## src/rtl/led_chaser_if.sv

```systemverilog
// Control/status bundle for led_chaser: run, direction, pattern mode and polarity
// in; registered LED drive and step pulse out.
interface led_chaser_if #(
   parameter int N = 4
);
   logic         EN;
   logic         DIR;
   logic [1:0]   MODE;
   logic         SW;
   logic [N-1:0] LED;
   logic         STEP;

   modport master (output EN, DIR, MODE, SW, input LED, STEP);
   modport slave  (input EN, DIR, MODE, SW, output LED, STEP);
endinterface

```

## src/rtl/led_chaser.sv

```systemverilog
// Running-light generator: prescaled step tick drives dot / fill / bounce patterns
// on N LEDs. Bounce mode exists only when LED_CHASER_BOUNCE_EN is defined.
module led_chaser #(
   parameter int N   = 4,
   parameter int DIV = 5000000,
   parameter int CW  = 32
) (
   input  logic       CLK,
   input  logic       RST,
   led_chaser_if.slave ctl
);
   localparam int PW = $clog2(N);
   localparam logic [CW-1:0] CNT_LAST = CW'(DIV - 1);
   localparam logic [PW-1:0] POS_LAST = PW'(N - 1);

   typedef enum logic [1:0] {
      MODE_DOT    = 2'b00,
      MODE_FILL   = 2'b01,
      MODE_BOUNCE = 2'b10,
      MODE_RSV    = 2'b11
   } mode_t;

   mode_t         mode_q;
   mode_t         mode_in;
   logic [CW-1:0] cnt, cnt_d;
   logic [PW-1:0] pos, pos_d;
   logic [N-1:0]  base, pat, led_d;
   logic          step_d;
   logic          tick;
   logic          restart;
   logic          fill;

`ifdef LED_CHASER_BOUNCE_EN
   typedef enum logic {SWEEP_DN = 1'b0, SWEEP_UP = 1'b1} sweep_t;
   sweep_t up, up_d;
   logic   bounce;
`endif

   assign mode_in = mode_t'(ctl.MODE);

   // Reserved encoding falls through to dot; it still differs from mode_q for restart.
   always_comb begin
      fill = 1'b0;
`ifdef LED_CHASER_BOUNCE_EN
      bounce = 1'b0;
`endif
      case (mode_q)
         MODE_FILL:   fill = 1'b1;
`ifdef LED_CHASER_BOUNCE_EN
         MODE_BOUNCE: bounce = 1'b1;
`endif
         default:     ;
      endcase
   end

   always_comb begin
      base = '0;
      pat  = '0;
      for (int unsigned i = 0; i < N; i++) begin
         base[i] = fill ? (i <= 32'(pos)) : (i == 32'(pos));
      end
      for (int unsigned i = 0; i < N; i++) begin
         pat[i] = ctl.DIR ? base[i] : base[N-1-i];
      end
   end

   always_comb begin
      cnt_d   = cnt;
      pos_d   = pos;
      step_d  = 1'b0;
      led_d   = ctl.SW ? pat : ~pat;
      tick    = ctl.EN && (cnt == CNT_LAST);
      restart = (mode_in != mode_q);
`ifdef LED_CHASER_BOUNCE_EN
      up_d    = up;
`endif
      if (restart) begin
         cnt_d = '0;
         pos_d = '0;
`ifdef LED_CHASER_BOUNCE_EN
         up_d  = SWEEP_UP;
`endif
      end else if (tick) begin
         cnt_d  = '0;
         step_d = 1'b1;
         pos_d  = (pos == POS_LAST) ? '0 : pos + 1'b1;
`ifdef LED_CHASER_BOUNCE_EN
         // Turn around on the step that reaches an endpoint so each end shows once.
         if (bounce) begin
            if (up == SWEEP_UP) begin
               pos_d = pos + 1'b1;
               if (pos == POS_LAST - 1'b1) up_d = SWEEP_DN;
            end else begin
               pos_d = pos - 1'b1;
               if (pos == PW'(1)) up_d = SWEEP_UP;
            end
         end
`endif
      end else if (ctl.EN) begin
         cnt_d = cnt + 1'b1;
      end
   end

   always_ff @(posedge CLK) begin
      if (RST) begin
         cnt      <= '0;
         pos      <= '0;
         mode_q   <= MODE_DOT;
         ctl.LED  <= '0;
         ctl.STEP <= 1'b0;
`ifdef LED_CHASER_BOUNCE_EN
         up       <= SWEEP_UP;
`endif
      end else begin
         cnt      <= cnt_d;
         pos      <= pos_d;
         mode_q   <= mode_in;
         ctl.LED  <= led_d;
         ctl.STEP <= step_d;
`ifdef LED_CHASER_BOUNCE_EN
         up       <= up_d;
`endif
      end
   end
endmodule
```

## src/flat_wrapper.sv

```systemverilog
// flat-port wrapper written by rule: the top's interface ports become plain ports
module led_chaser_flat 
#(
   parameter int N   = 4,
   parameter int DIV = 5000000,
   parameter int CW  = 32
)
  (CLK, RST, ctl_EN, ctl_DIR, ctl_MODE, ctl_SW, ctl_LED, ctl_STEP);
  led_chaser_if #(.N(N)) ctl_i ();
  input  logic CLK;
  input  logic RST;
  input wire logic [$bits(ctl_i.EN)-1:0] ctl_EN;
  input wire logic [$bits(ctl_i.DIR)-1:0] ctl_DIR;
  input wire logic [$bits(ctl_i.MODE)-1:0] ctl_MODE;
  input wire logic [$bits(ctl_i.SW)-1:0] ctl_SW;
  output wire logic [$bits(ctl_i.LED)-1:0] ctl_LED;
  output wire logic [$bits(ctl_i.STEP)-1:0] ctl_STEP;
  assign ctl_i.EN = ctl_EN;
  assign ctl_i.DIR = ctl_DIR;
  assign ctl_i.MODE = ctl_MODE;
  assign ctl_i.SW = ctl_SW;
  assign ctl_LED = ctl_i.LED;
  assign ctl_STEP = ctl_i.STEP;
  led_chaser #(.N(N), .DIV(DIV), .CW(CW)) u_core (.CLK(CLK), .RST(RST), .ctl(ctl_i));
endmodule
```

## config.mk

```make
export PLATFORM = ihp-sg13g2
export DESIGN_NAME = led_chaser_flat
export DESIGN_NICKNAME = d
export VERILOG_FILES = /design/src/rtl/led_chaser_if.sv /design/src/rtl/led_chaser.sv /design/src/flat_wrapper.sv
export SDC_FILE = /design/constraint.sdc
export NUM_CORES = 1
export LEC_CHECK = 0
export BUFFER_PORTS_ARGS = -buffer_cell sg13g2_buf_1
export CAP_MARGIN = 5
export CORE_MARGIN = 25
export CORE_UTILIZATION = 60
export CTS_BUF_LIST = sg13g2_buf_8
export CTS_CLUSTER_DIAMETER = 120
export DETAILED_ROUTE_END_ITERATION = 12
export GPL_TIMING_DRIVEN = 0
export PLACE_DENSITY = 0.81
export SYNTH_ARGS = -nofsm -noshare
export SYNTH_HDL_FRONTEND = slang
export SYNTH_SLANG_ARGS = --single-unit
```

## constraint.sdc

```tcl
create_clock -name CLK -period 3.68 [get_ports CLK]
set_input_delay 0.184 -clock CLK [delete_from_list [all_inputs] [get_ports CLK]]
set_output_delay 0.184 -clock CLK [all_outputs]
set_load 0.01 [all_outputs]
```

Yosys cells after proc, flatten, opt, wreduce, memory -nomap -nowiden
Cells that the tools add are included.
{ "word_totals": {"ff_bits": 41, "output_inout_bits": 5, "elab_cells": 34} }
{ "op_classes": {"addsub": 2, "order_cmp": 3, "eq_ne": 7, "muxes": 12, "bitwise": 1, "n_reduce_logical": 4} }
{ "op_table": {"columns": ["cell", "count"], "rows": [
  ["32-bit by 1-bit adder with 32-bit output (second input constant)", 1],
  ["32-bit by 23-bit == test with 1-bit output (second input constant)", 1],
  ["1-bit 2-to-1 mux", 10],
  ["2-bit == test (first input constant)", 2],
  ["2-bit less-or-equal comparator (first input constant)", 2],
  ["4-bit 2-to-1 mux", 1],
  ["4-bit inverter", 1],
  ["3-bit OR reduction", 1],
  ["2-bit by 1-bit adder with 2-bit output (second input constant)", 1],
  ["1-bit by 2-bit == test with 1-bit output (first input constant)", 1],
  ["2-bit by 1-bit == test with 1-bit output (second input constant)", 1],
  ["2-bit == test (second input constant)", 1],
  ["1-bit by 2-bit less-or-equal comparator with 1-bit output (first input constant)", 1],
  ["2-bit zero test", 1],
  ["2-bit 2-to-1 mux", 1],
  ["2-bit inequality test", 1],
  ["2-bit OR reduction", 1],
  ["1-bit logical AND", 1]
]} }

Depth between registers and ports, before layout
Gate-level depths: netlist of the first run.
{ "logic_depth": {"ltp_word": 6, "depth_mapped": 8} }

Worst setup path after synthesis of the first run
Ideal clock, no wire load.
{ "synth_path": {"path_kind": "register to register", "startpoint": "reg u_core.cnt[17]", "endpoint": "reg u_core.cnt[11]", "setup_ns": 0.120, "t_arrival_ns": 1.080, "path_slack_ns": 2.480, "path_stages_with_launch": 9, "path_cell_list": "dfrbpq_1 or4_1 nor4_2 nand4_1 buf_4 o21ai_1 buf_4 buf_16 nor2_2"} }
{ "synth_between": {"elab_chain_cells": 3} }
{ "synth_rtl": {"columns": ["item", "line", "text"], "rows": [
  ["start: declaration", "led_chaser.sv:25", "logic [CW-1:0] cnt, cnt_d;"],
  ["start signal: assignment", "led_chaser.sv:115", "cnt <= cnt_d;"],
  ["32-bit by 23-bit == test with 1-bit output", "led_chaser.sv:72", "tick = ctl.EN && (cnt == CNT_LAST);"],
  ["1-bit logical AND", "led_chaser.sv:72", null],
  ["3-bit OR reduction (no source line)", null, null]
]} }
No other way between the ends.
A chain may end at the register's enable or synchronous reset.

Worst setup path in the final report of the first run
{ "layout_path": {"startpoint": "reg u_core.cnt[17]", "endpoint": "reg u_core.cnt[20]"} }
{ "layout_between": {"elab_chain_cells": 3, "word_cells_on_any_way": 4} }
{ "layout_rtl": {"columns": ["item"], "rows": [
  ["parallel branches: the longest is 3 deep, another holds 32-bit by 1-bit adder with 32-bit output"]
]} }
Parallel ways; which one is timed is not known.

==> results.md, run 1 <==
Detailed routing:
- The via density per instance is 5.52.
- The first detailed-routing pass ran for 4 iterations.
- For this block, the initial DRC count from the detailed router was 62.
- The detailed router placed 1650 vias in this run.
- For this run, design rule violations remaining after detail routing come to 0.
- The antenna violation net count after detailed routing is 0.
- The total length of routed wires is just under 6 mm.
- The detail-routed net length per standard cell is 19.3 um.

Worst setup path:
- The highest fanout seen on the critical path is 8.
- Measured in cells, the most critical reg-to-reg path has a length of 10.
- The nature of the critical path startpoint is a flop.
- STA puts the critical path data required time at 3.73 ns.
- The worst path arrival time is 1.80 ns.
- The endpoint kind of the worst setup timing path is a flop.
- The critical path is of the flop to flop type.

Yosys:
- The combined area of all synthesized cells is 4060 um^2.
- dfrbpq_1 takes more of the synthesized area than any other cell.
- The number of distinct library cell variants in the gate-level netlist after synthesis is 28.
- The number of warning messages in the yosys log is 1.
- The most frequent cell after synthesis is dfrbpq_1.
- The cell count after synthesis came out at around 230.
- For this run, the leading register cell type out of synthesis is dfrbpq_1.
- Sorting the synthesized cells by how often they occur yields dfrbpq_1, xnor2_1, nor2_2.
- The share of the synthesized area in the top cell type is around half.
- The post-synthesis average cell area is ~18 um^2.
- Of the synthesized area, sequential elements account for 49.5%.
- Counting flops and latches in the post-synthesis netlist gives 41.
- Sorting the synthesized cells by area gives the leading types as dfrbpq_1, xnor2_1, nor2_2.

Floorplan:
- The initialized floorplan defines 21 standard-cell rows.
- The number of tap cells inserted is 0.
- The overall die height is 132 um.
- The die covers between 15000 and 20000 um^2.
- The die span in x is about 130 um.
- The floorplan core area is 6480 um^2.
- The starting density of the core is 62.6%.
- In this run the count of I/O pins placed on the die edge is 12.

Timing:
- On the final layout, the worst clock skew is around 0.0021 ns.
- The total count of max-transition violations in the final report was 0.
- The final-report hold violation count is 0.
- Setup violations remaining at the end of the flow were counted as 0.
- The number of max-fanout violations in the final report is 0.
- The transition time of the tightest slew-check pin is 0.318 ns.
- The clock period could shrink to roughly 1.8 ns.
- Setup repair after global routing left no endpoint under its margin.
- The post-route fraction of the period consumed by the critical path is 47.8%.
- On the final layout, the worst hold slack is 0.184 ns.
- Based on the critical path, the design can be clocked at up to 569 MHz.
- Summed over all failing endpoints, the final setup total negative slack is 0 ns.
- The relative slew slack is 87.3%.

Power and ir drop:
- Combinational cells account for 3.3% of the total power.
- In this run the power density over the cells is 200 nW/um^2.
- The maximum vdd ir drop is roughly 0.0033 V.
- The switching part of the total is 14.5%.
- The power consumption is 0.942 mW.
- The net switching component of the power is 0.136 mW.
- The part of the total power dissipated in the clock network is 32.0%.
- For this design the static power due to leakage is approximately 130 nW.
- The total internal power is 0.805 mW.
- Of the total power, registers draw 64.7%.

CTS:
- The number of hold buffers added after CTS was 0.
- The clock buffer count from CTS is 9.
- The number of sinks on the clock net is 41.
- The clock root buffer is buf_8.
- The number of levels in the clock H-tree is 3.
- After clock tree synthesis, the clock-pin slew on the worst setup and hold paths is 0.03 ns.
- Once the clock tree was built, the resizer swapped 0 gates to a different size.
- Clock latency on the worst-skew pair, taken at its later pin, is 0.17 ns.
- No sink is reached through more buffers than the 2 on the longest clock path.
- Buffers added to address setup during post-CTS repair amount to 0.
- The CTS tree is done.

Global routing:
- The via count of the first global-routing pass was 1689.
- The number of antenna violations at the first check in global routing is 0.
- The largest net degree at the start of global routing is 9.
- Global routing used 4.84% of the available tracks across all layers.
- The total grt overflow is 0.
- The first-pass GRT wire length is 9.76 mm.

Status:
- The run finished with clean final reports.

Hold path:
- The min-delay analysis places its worst path in the category input port to flop.
- The number of cells on the worst hold path is 2.

Place:
- At the end of routability-driven placement, the weighted congestion stood at around 0.48.
- Port buffering added 11 buffers.
- After detailed placement, the total cell area comes to 4460 um^2.
- The number of placed instances with taps included is 283.
- Detailed placement finished with a half-perimeter wire length of around 4.2 mm.

Flow run:
- Max-cap violations in this run came to 0.

Cells and area:
- The finished cells cover approximately 4700 um^2.
- The repair_antennas step left the layout with diodes totalling 0.
- The fraction of layout cells with a size suffix above 1 is 12.7%.
- The count of non-filler cells in the finished layout is 299.
- After the last flow step, the layout net total stands at 301.
- The synthesis-to-finish area growth is 16.2%.
==> power by group through the flow <==
stage	Clock, mW	Combinational, mW	Sequential [mW]
6_report	0.302	0.0306	0.609
5_1_grt	0.331	0.0343	0.609
4_1_cts	0.310	0.0302	0.609
3_5_place_dp	0	0.0300	0.614
3_3_place_gp	0	0.0290	0.614
2_1_floorplan	0	0.0212	0.615
==> cell type report <==
type	count	area (um^2)
flip-flops and latches	41	2010
clock inverters	7	38.1
clock buffers	9	212
repair buffers	16	116
fillers	314	1770
plain buffers	9	160
tie cells	41	298
inverters	6	32.7
multi-input cells	170	1850
==> per-layer routing <==
metal   track usage (%)  wire (um)  up-vias
Metal1                -          -      915
Metal2             12.7       3230      701
Metal3             7.27       2390       34
Metal4                0        148        0
Metal5                0          0        -
==> stage by stage <==
stage	util (%)	setup slack, ns
2_1_floorplan	-	2.48
3_3_place_gp	68.3	2.35
3_5_place_dp	68.9	1.93
4_1_cts	72.7	1.92
6_report	72.7	1.92
5_1_grt	72.7	1.79
==> critical path, cell delays in order (launching register included) <==
cell and delay, ns:
dfrbpq_1 0.21, or4_1 0.23, nor4_2 0.12, nand4_1 0.15, buf_4 0.11, buf_1 0.13
o21ai_1 0.13, buf_4 0.16, buf_16 0.08, buf_1 0.22, nor2_2 0.08
==> final timing paths <==
| check | endpoint | from | slack, ns |
|---|---|---|---|
| worst min-delay path | u_core.mode_q[0] | ctl_MODE[0] | 0.18 |
| worst max-delay path | u_core.cnt[20] | u_core.cnt[17] | 1.92 |
| worst max register to register | u_core.cnt[20] | u_core.cnt[17] | 1.92 |
| worst min register to register | u_core.cnt[31] | u_core.cnt[31] | 0.34 |
==> state kept, by name, indices dropped and copies added, names as in the netlist <==
signal           flops
u_core.ctl.STEP      1
u_core.ctl.LED       4
u_core.pos           2
u_core.cnt          32
u_core.mode_q        2
==> cells by family (layout without fill, tap and decap cells) <==
kind of cell / count (synthesis) / after routing / synth area share (%)
AOI/OAI and AO/OA: 19 / 19 / 4.43
and+or+nand+nor: 117 / 117 / 28.9
DFF: 41 / 41 / 49.5
xor gates and xnor gates: 34 / 34 / 12.2
other: 1 / 41 / 0.179
buffers and inverters: 15 / 47 / 4.74
==> cell usage in the layout, fill, tap and decap left out, types with 13 or more instances in the layout <==
cell type / netlist / routed
nor2_1: 18 / 18
buf_1: 3 / 19
nor2_2: 20 / 20
tiehi: 1 / 41
nand2_1: 14 / 14
xnor2_1: 22 / 22
dfrbpq_1: 41 / 41
inv_1: 6 / 13
nand3_1: 13 / 13
(Power assumes the default switching activity.)
==> run 2: changes to the inputs <==
Clock period 3.68 ns to 1.7 ns, I/O delays scaled along.
==> results.md, run 2 (synthesis results as in run 1) <==
Power and ir drop:
- The power density of the placed cells is 432 nW/um^2 (+120%).
- The static power due to leakage is 128 nW (-0.27%).
- The power consumption is 2.04 mW (+120%).
- The maximum vdd ir drop is 0.00718 V (+120%).

Global routing:
- The largest net degree at the start of global routing is 9 (unchanged).
- The overall global routing resource usage was 4.86% (+0.023 points).
- The via count of the first global-routing pass was 1690 (+0.059%).
- The number of antenna violations at the first check in global routing is 0 (unchanged).
- The total grt overflow is 0 (unchanged).
- The first-pass GRT wire length is 9.78 mm (+0.29%).

Floorplan:
- The area of the die came to 17500 um^2 (unchanged).
- The starting density of the core is 62.6% (unchanged).
- The number of rows in the core area is 21 (unchanged).
- The number of tap cells inserted is 0 (unchanged).
- The die span in x is 132 um (unchanged).
- The overall die height is 132 um (unchanged).
- The boundary pin count is 12 (unchanged).
- The floorplan core area is 6480 um^2 (unchanged).

Timing:
- The final-report hold violation count came to 0 (unchanged).
- The final worst setup slack is 0.120 ns (-1.80 ns).
- The post-route fraction of the period consumed by the critical path was 92.9% (+45 points).
- The number of max-fanout violations in the final report is 0 (unchanged).
- The upper clock frequency limit is 633 MHz (+11%).
- The total count of max-transition violations in the final report came to 0 (unchanged).
- The relative slew slack is 86.8% (-0.53 points).
- The clock period minus final worst setup slack is 1.58 ns (-0.178 ns).
- The worst clock skew is 0.00246 ns (+0.000399 ns).
- The final setup violation count was 0 (unchanged).
- The transition time of the tightest slew-check pin is 0.332 ns (+0.0133 ns).
- Setup repair after global routing left no endpoint under its margin.

Place:
- The routability congestion estimate was 0.480 (unchanged).
- The setup slack at placement came to -0.0525 ns (-1.98 ns).
- The detailed placement HPWL is 4.23 mm (unchanged).
- The number of I/O port buffers was 11 (unchanged).

Worst setup path:
- The number of logic stages on the critical path including buffering is 10 (unchanged).
- The worst register-to-register path ends at u_core.cnt[22].
- The endpoint kind of the worst setup timing path is a flop.
- The highest fanout seen on the critical path is 8 (unchanged).
- The number of buffer and inverter stages on the critical path is 5 (unchanged).
- The worst path required time is 1.75 ns (-1.98 ns).
- The cell that appears most often on the critical path is buf_4.
- The setup slack on the worst flop-to-flop path is 0.12 ns (-1.80 ns).
- The worst path arrival time is 1.63 ns (-0.17 ns).
- The reg-to-reg critical path startpoint is u_core.cnt[17].
- The depth of the worst register-to-register path is 10 (unchanged).
- The peak per-stage delay on the critical path came to 0.23 ns (about the same).
- The largest delay contributor family on the critical path is buffers and inverters.
- The type of the worst setup path is flop to flop.
- On the critical path, the stage with the largest delay is an instance of or4_1.
- The critical path goes through or4_1 -> nor4_2 -> nand4_1 -> buf_4 -> buf_2 -> o21ai_1 -> buf_4 -> buf_16 -> buf_4 -> nor2_2.
- The critical path starts at u_core.cnt[17].
- The capturing element of the worst setup path is u_core.cnt[22].
- The worst setup path is launched from a flop.

Hold path:
- The number of cells on the worst hold path is 2 (unchanged).
- The tightest min-delay check is of the input port to flop type.

CTS:
- The clock root buffer is buf_8.
- The number of sinks on the clock net is 41 (unchanged).
- The clock latency at the later pin of the worst-skew pair is 0.17 ns (about the same).
- The CTS clock-pin slew for the worst setup and hold paths was 0.03 ns (about the same).
- The clock buffer count from CTS is 9 (unchanged).
- The CTS tree is done.
- The number of levels in the clock H-tree was 3 (unchanged).
- The total of hold buffers inserted after clock tree synthesis is 0 (unchanged).
- The clock tree buffer depth is 2 (unchanged).

Detailed routing:
- The total vias in the final route is 1667 (+1.0%).
- The via density per instance is 5.58 (+1.0%).
- The detail-routed net length per standard cell is 19.6 um (+1.4%).
- The Metal3 routed wirelength is 2.40 mm (+0.34%).
- The number of detailed-route iterations in the first pass is 4 (unchanged).
- The number of DRC markers after the initial detailed-route iteration is 71 (+15%).
- The antenna violation net count after detailed routing came to 0 (unchanged).
- The detailed-route DRC error count is 0 (unchanged).
- The total length of routed wires was 5.85 mm (+1.4%).
- The routed wire length on Metal4 came to 87 um (-41%).
- The Metal2 wire length is 3.36 mm (+4.2%).

Status:
- The run finished with clean final reports.

Cells and area:
- The area growth from synthesis to layout is 16.6%.
- The number of filler instances in the final layout was 311 (-0.96%).
- The net count reported at finish came to 301 (unchanged).
- The number of flip-flops under the largest register name came to 32 (unchanged).
- The register with the most flip-flops in the final layout is u_core.cnt.
- The largest registers in the layout are u_core.cnt x32, u_core.ctl.LED x4.
- The final standard cell utilization of the core was 73.0% (+0.25 points).
- The number of antenna cells inserted is 0 (unchanged).
- The fraction of layout cells with a size suffix above 1 is 13.7% (+1.0 points).
- The library cells used most frequently in the layout, excluding fill and tap cells, are dfrbpq_1, tiehi, xnor2_1.

Flow run:
- The count of maximum capacitance violations is 0 (unchanged).
## run 2: how the worst min path moves through the flow
stage	start	end	slack (ns)
2_1_floorplan	RST	u_core.mode_q[0]	0.14
3_3_place_gp	ctl_MODE[0]	u_core.mode_q[0]	0.25
3_5_place_dp	ctl_MODE[0]	u_core.mode_q[0]	0.26
4_1_cts	ctl_MODE[0]	u_core.mode_q[0]	0.08
5_1_grt	ctl_MODE[0]	u_core.mode_q[0]	0.07
6_report	ctl_MODE[0]	u_core.mode_q[0]	0.08
## run 2: area by class of cell
type / count / area, um^2 / share of cell area, %
Clock inverter: 7 / 38.1 / 0.806
Timing Repair Buffer: 16 / 132 / 2.80
Clock buffer: 9 / 212 / 4.49
Sequential cell: 41 / 2010 / 42.5
Inverter: 6 / 32.7 / 0.691
Buffer: 9 / 160 / 3.38
Tie cell: 41 / 298 / 6.29
Multi-Input combinational cell: 170 / 1850 / 39.1
## run 2: what timing repair did
item                                    in CTS  in global routing
setup buffers                                0                  0
endpoints found under the setup margin      16                 16
endpoints found under the hold margin        0                  0
resized for setup                            2                  3
## run 2: stage by stage
step | hold WS, ns | std cells | cell area [um^2] | setup TNS (ns)
after floorplan | 0.138 | 267 | 4350 | 0
after global placement | 0.253 | 278 | 4430 | 0
after detailed placement | 0.257 | 283 | 4460 | -0.722
after CTS | 0.0771 | 299 | 4720 | 0
after global routing | 0.0748 | 299 | 4730 | 0
final | 0.0839 | 299 | 4730 | 0
## run 2: report_power, final
part | internal, mW | switching (mW)
logic | 0.0286 | 0.0404
registers | 1.32 | 0.00275
clock network | 0.401 | 0.254
## run 2: layer usage
layer / up-vias / GRT usage [%] / part of all wire [%]
Metal5: - / 0 / 0
Metal4: 0 / 0 / 1.5
Metal3: 28 / 7.33 / 41
Metal2: 724 / 12.7 / 58
Metal1: 915 / - / -
==> run 3: changes to the inputs <==
Settings changed: CORE_UTILIZATION 60 to 56, PLACE_DENSITY 0.81 to 0.79.
Clock period 1.7 ns to 1.4 ns, I/O delays scaled along.
==> results.md, run 3 (synthesis results as in run 1) <==
Status:
- The run finished with clean final reports.

CTS:
- TritonCTS built the clock tree.
- The total of hold buffers inserted after clock tree synthesis is 0 (unchanged).
- The clock latency at the later pin of the worst-skew pair is 0.17 ns (about the same).
- The CTS clock-pin slew for the worst setup and hold paths is 0.03 ns (about the same).
- The tree is rooted in a buf_8.
- The number of sinks on the clock net came to 41 (unchanged).
- The clock buffer count from CTS is 9 (unchanged).
- The number of levels in the clock H-tree was 3 (unchanged).
- The clock tree buffer depth is 2 (unchanged).

Power and ir drop:
- The switching part of the total is 15.2% (+0.65 points).
- The combinational cell fraction of total power was 4.3% (+0.9 points).
- The static power due to leakage is 154 nW (+21%).
- The part of the total power dissipated in the clock network is 32.2% (about the same).
- The maximum vdd ir drop is 0.00503 V (-30%).
- The net switching component of the power was 0.383 mW (+29%).
- The total internal power is 2.14 mW (+23%).
- The share of power burned in registers is 63.5% (-1.1 points).
- The power density of the placed cells is 509 nW/um^2 (+18%).

Cells and area:
- The library cells used most frequently in the layout, excluding fill and tap cells, are tiehi, dfrbpq_1, buf_1.
- The fraction of layout cells with a size suffix above 1 was 18.4% (+4.7 points).
- The number of antenna cells inserted is 0 (unchanged).
- Ranked by flip-flop count, first place goes to u_core.cnt.
- The net count reported at finish is 312 (+3.7%).
- The most frequent standard cell in the layout excluding fill and tap cells is tiehi.
- The number of flip-flops under the largest register name was 32 (unchanged).
- The count of non-filler cells in the finished layout was 310 (+3.7%).
- The largest registers in the layout are u_core.cnt x32, u_core.ctl.LED x4.
- The synthesis-to-finish area growth is 22.3%.
- The number of filler instances in the final layout is 335 (+7.7%).

Global routing:
- The via count of the first global-routing pass is 1717 (+1.6%).
- The first-pass GRT wire length is 10.4 mm (+6.1%).
- The total grt overflow is 0 (unchanged).
- The overall global routing resource usage came to 5.09% (+0.23 points).
- The largest net degree at the start of global routing was 9 (unchanged).
- The number of antenna violations at the first check in global routing came to 0 (unchanged).

Detailed routing:
- The via density per instance is 5.53 (-0.77%).
- The number of DRC markers after the initial detailed-route iteration came to 108 (+52%).
- The antenna violation net count after detailed routing came to 0 (unchanged).
- The total vias in the final route is 1715 (+2.9%).
- The detailed-route DRC error count is 0 (unchanged).
- The total length of routed wires was 6.29 mm (+7.5%).
- The detail-routed net length per standard cell is 20.3 um (+3.7%).
- The number of detailed-route iterations in the first pass is 4 (unchanged).

Worst setup path:
- The depth of the worst register-to-register path was 9 (-1).
- Walking the worst path, the cells encountered are or4_1 -> nor4_2 -> nand4_1 -> buf_4 -> o21ai_1 -> buf_4 -> buf_16 -> buf_16 -> nor2_2.
- The largest delay contributor family on the critical path is simple AND/OR/NAND/NOR gates.
- The highest fanout seen on the critical path is 8 (unchanged).
- The number of buffer and inverter stages on the critical path was 4 (-1).
- The endpoint kind of the worst setup timing path is a flop.
- The endpoint identified for the worst register-to-register timing path is u_core.cnt[26].
- The worst path arrival time is 1.41 ns (-0.22 ns).
- For this design, the slowest cell found on the critical path is or4_1.
- The worst path required time is 1.45 ns (-0.30 ns).
- The number of logic stages on the critical path including buffering was 9 (-1).
- The nature of the critical path startpoint is a flop.
- The beginning of the critical path is u_core.cnt[20].
- The peak per-stage delay on the critical path is 0.22 ns (about the same).
- By startpoint and endpoint, the worst setup path is classified as flop to flop.
- The setup slack on the worst flop-to-flop path is 0.04 ns (-0.08 ns).
- In this run the worst setup path terminates at u_core.cnt[26].
- The startpoint identified for the worst register-to-register timing path is u_core.cnt[20].

Flow run:
- The count of maximum capacitance violations is 0 (unchanged).

Timing:
- The final setup violation count is 0 (unchanged).
- The clock period minus final worst setup slack is 1.36 ns (-0.220 ns).
- The final worst setup slack is 0.0397 ns (-0.0805 ns).
- The worst clock skew is 0.00361 ns (+0.00114 ns).
- The transition time of the tightest slew-check pin is 0.342 ns (+0.0103 ns).
- The upper clock frequency limit was 735 MHz (+16%).
- Setup repair after global routing could not meet its margin everywhere.
- The relative slew slack is 86.4% (-0.41 points).
- The total count of max-transition violations in the final report came to 0 (unchanged).
- The number of max-fanout violations in the final report is 0 (unchanged).
- The post-route fraction of the period consumed by the critical path is 97.2% (+4.2 points).
- The final-report hold violation count is 0 (unchanged).

Place:
- The number of I/O port buffers was 11 (unchanged).
- The routability congestion estimate is 0.480 (about the same).
- The number of placed instances with taps included came to 283 (unchanged).
- The setup slack at placement is -0.357 ns (-0.305 ns).
- The detailed placement HPWL is 4.53 mm (+7.3%).

Floorplan:
- The floorplan core area is 7030 um^2 (+8.5%).
- The die span in x is 135 um (+2.2%).
- The number of rows in the core area is 22 (+4.8%).
- The overall die height came to 135 um (+2.2%).
- The area of the die came to 18300 um^2 (+4.4%).
- The starting density of the core was 57.7% (-4.9 points).
- The boundary pin count was 12 (unchanged).
- The number of tap cells inserted came to 0 (unchanged).

Hold path:
- The number of cells on the worst hold path is 2 (unchanged).
- The tightest min-delay check is of the input port to flop type.
==> run 3: changes by cell type in the layout (fill, tap and decap cells not counted), sizes merged <==
cell / before / now
buf: 34 / 45
==> run 3: timing repair <==
| item | in CTS | in global routing |
|---|---|---|
| setup buffers | 9 | 3 |
| resized for setup | 20 | 10 |
| pin swaps | 18 | 11 |
| hold endpoints to repair | 0 | 0 |
| setup endpoints to repair | 23 | 24 |
==> run 3: worst min-delay path by stage <==
stage	startpoint	to	slack [ns]
detailed placement	ctl_MODE[0]	u_core.mode_q[0]	0.25
CTS	ctl_MODE[0]	u_core.mode_q[0]	0.07
global placement	ctl_MODE[1]	u_core.mode_q[1]	0.25
global route	ctl_MODE[0]	u_core.mode_q[0]	0.07
finish	ctl_MODE[0]	u_core.mode_q[0]	0.08
floorplan	RST	u_core.mode_q[0]	0.12
==> run 3: power by group through the flow <==
stage	clock [mW]	sequential (mW)	combinational (mW)
finish	0.813	1.60	0.109
detailed placement	0	1.62	0.0811
global placement	0	1.61	0.0762
global route	0.878	1.60	0.119
CTS	0.832	1.60	0.102
floorplan	0	1.62	0.0556
==> run 3: area by class of cell <==
type | count | area, um^2 | share of cell area, %
Tie cell | 41 | 298 | 6.00
Buffer | 9 | 174 | 3.51
Inverter | 6 | 32.7 | 0.659
Clock inverter | 7 | 38.1 | 0.768
Sequential cell | 41 | 2030 | 40.9
Clock buffer | 9 | 212 | 4.28
Multi-Input combinational cell | 170 | 1850 | 37.4
Timing Repair Buffer | 27 | 321 | 6.48
==> run 3: per-stage QoR <==
stage | power [mW] | hold slack (ns) | instance area [um^2] | utilization, % | TNS [ns]
final | 2.52 | 0.0761 | 4960 | 70.6 | 0
after global routing | 2.60 | 0.0719 | 4960 | 70.6 | -1.09
after CTS | 2.54 | 0.0693 | 4900 | 69.8 | -0.0105
after detailed placement | 1.70 | 0.253 | 4460 | 63.5 | -5.95
after global placement | 1.69 | 0.246 | 4430 | 63.0 | 0
after floorplan | 1.67 | 0.123 | 4350 | - | 0
==> run 3: layer usage <==
layer | wire length [um] | global-route usage [%]
Metal2 | 3670 | 13.9
Metal3 | 2450 | 7.23
Metal4 | 165 | 0
Metal5 | 0 | 0
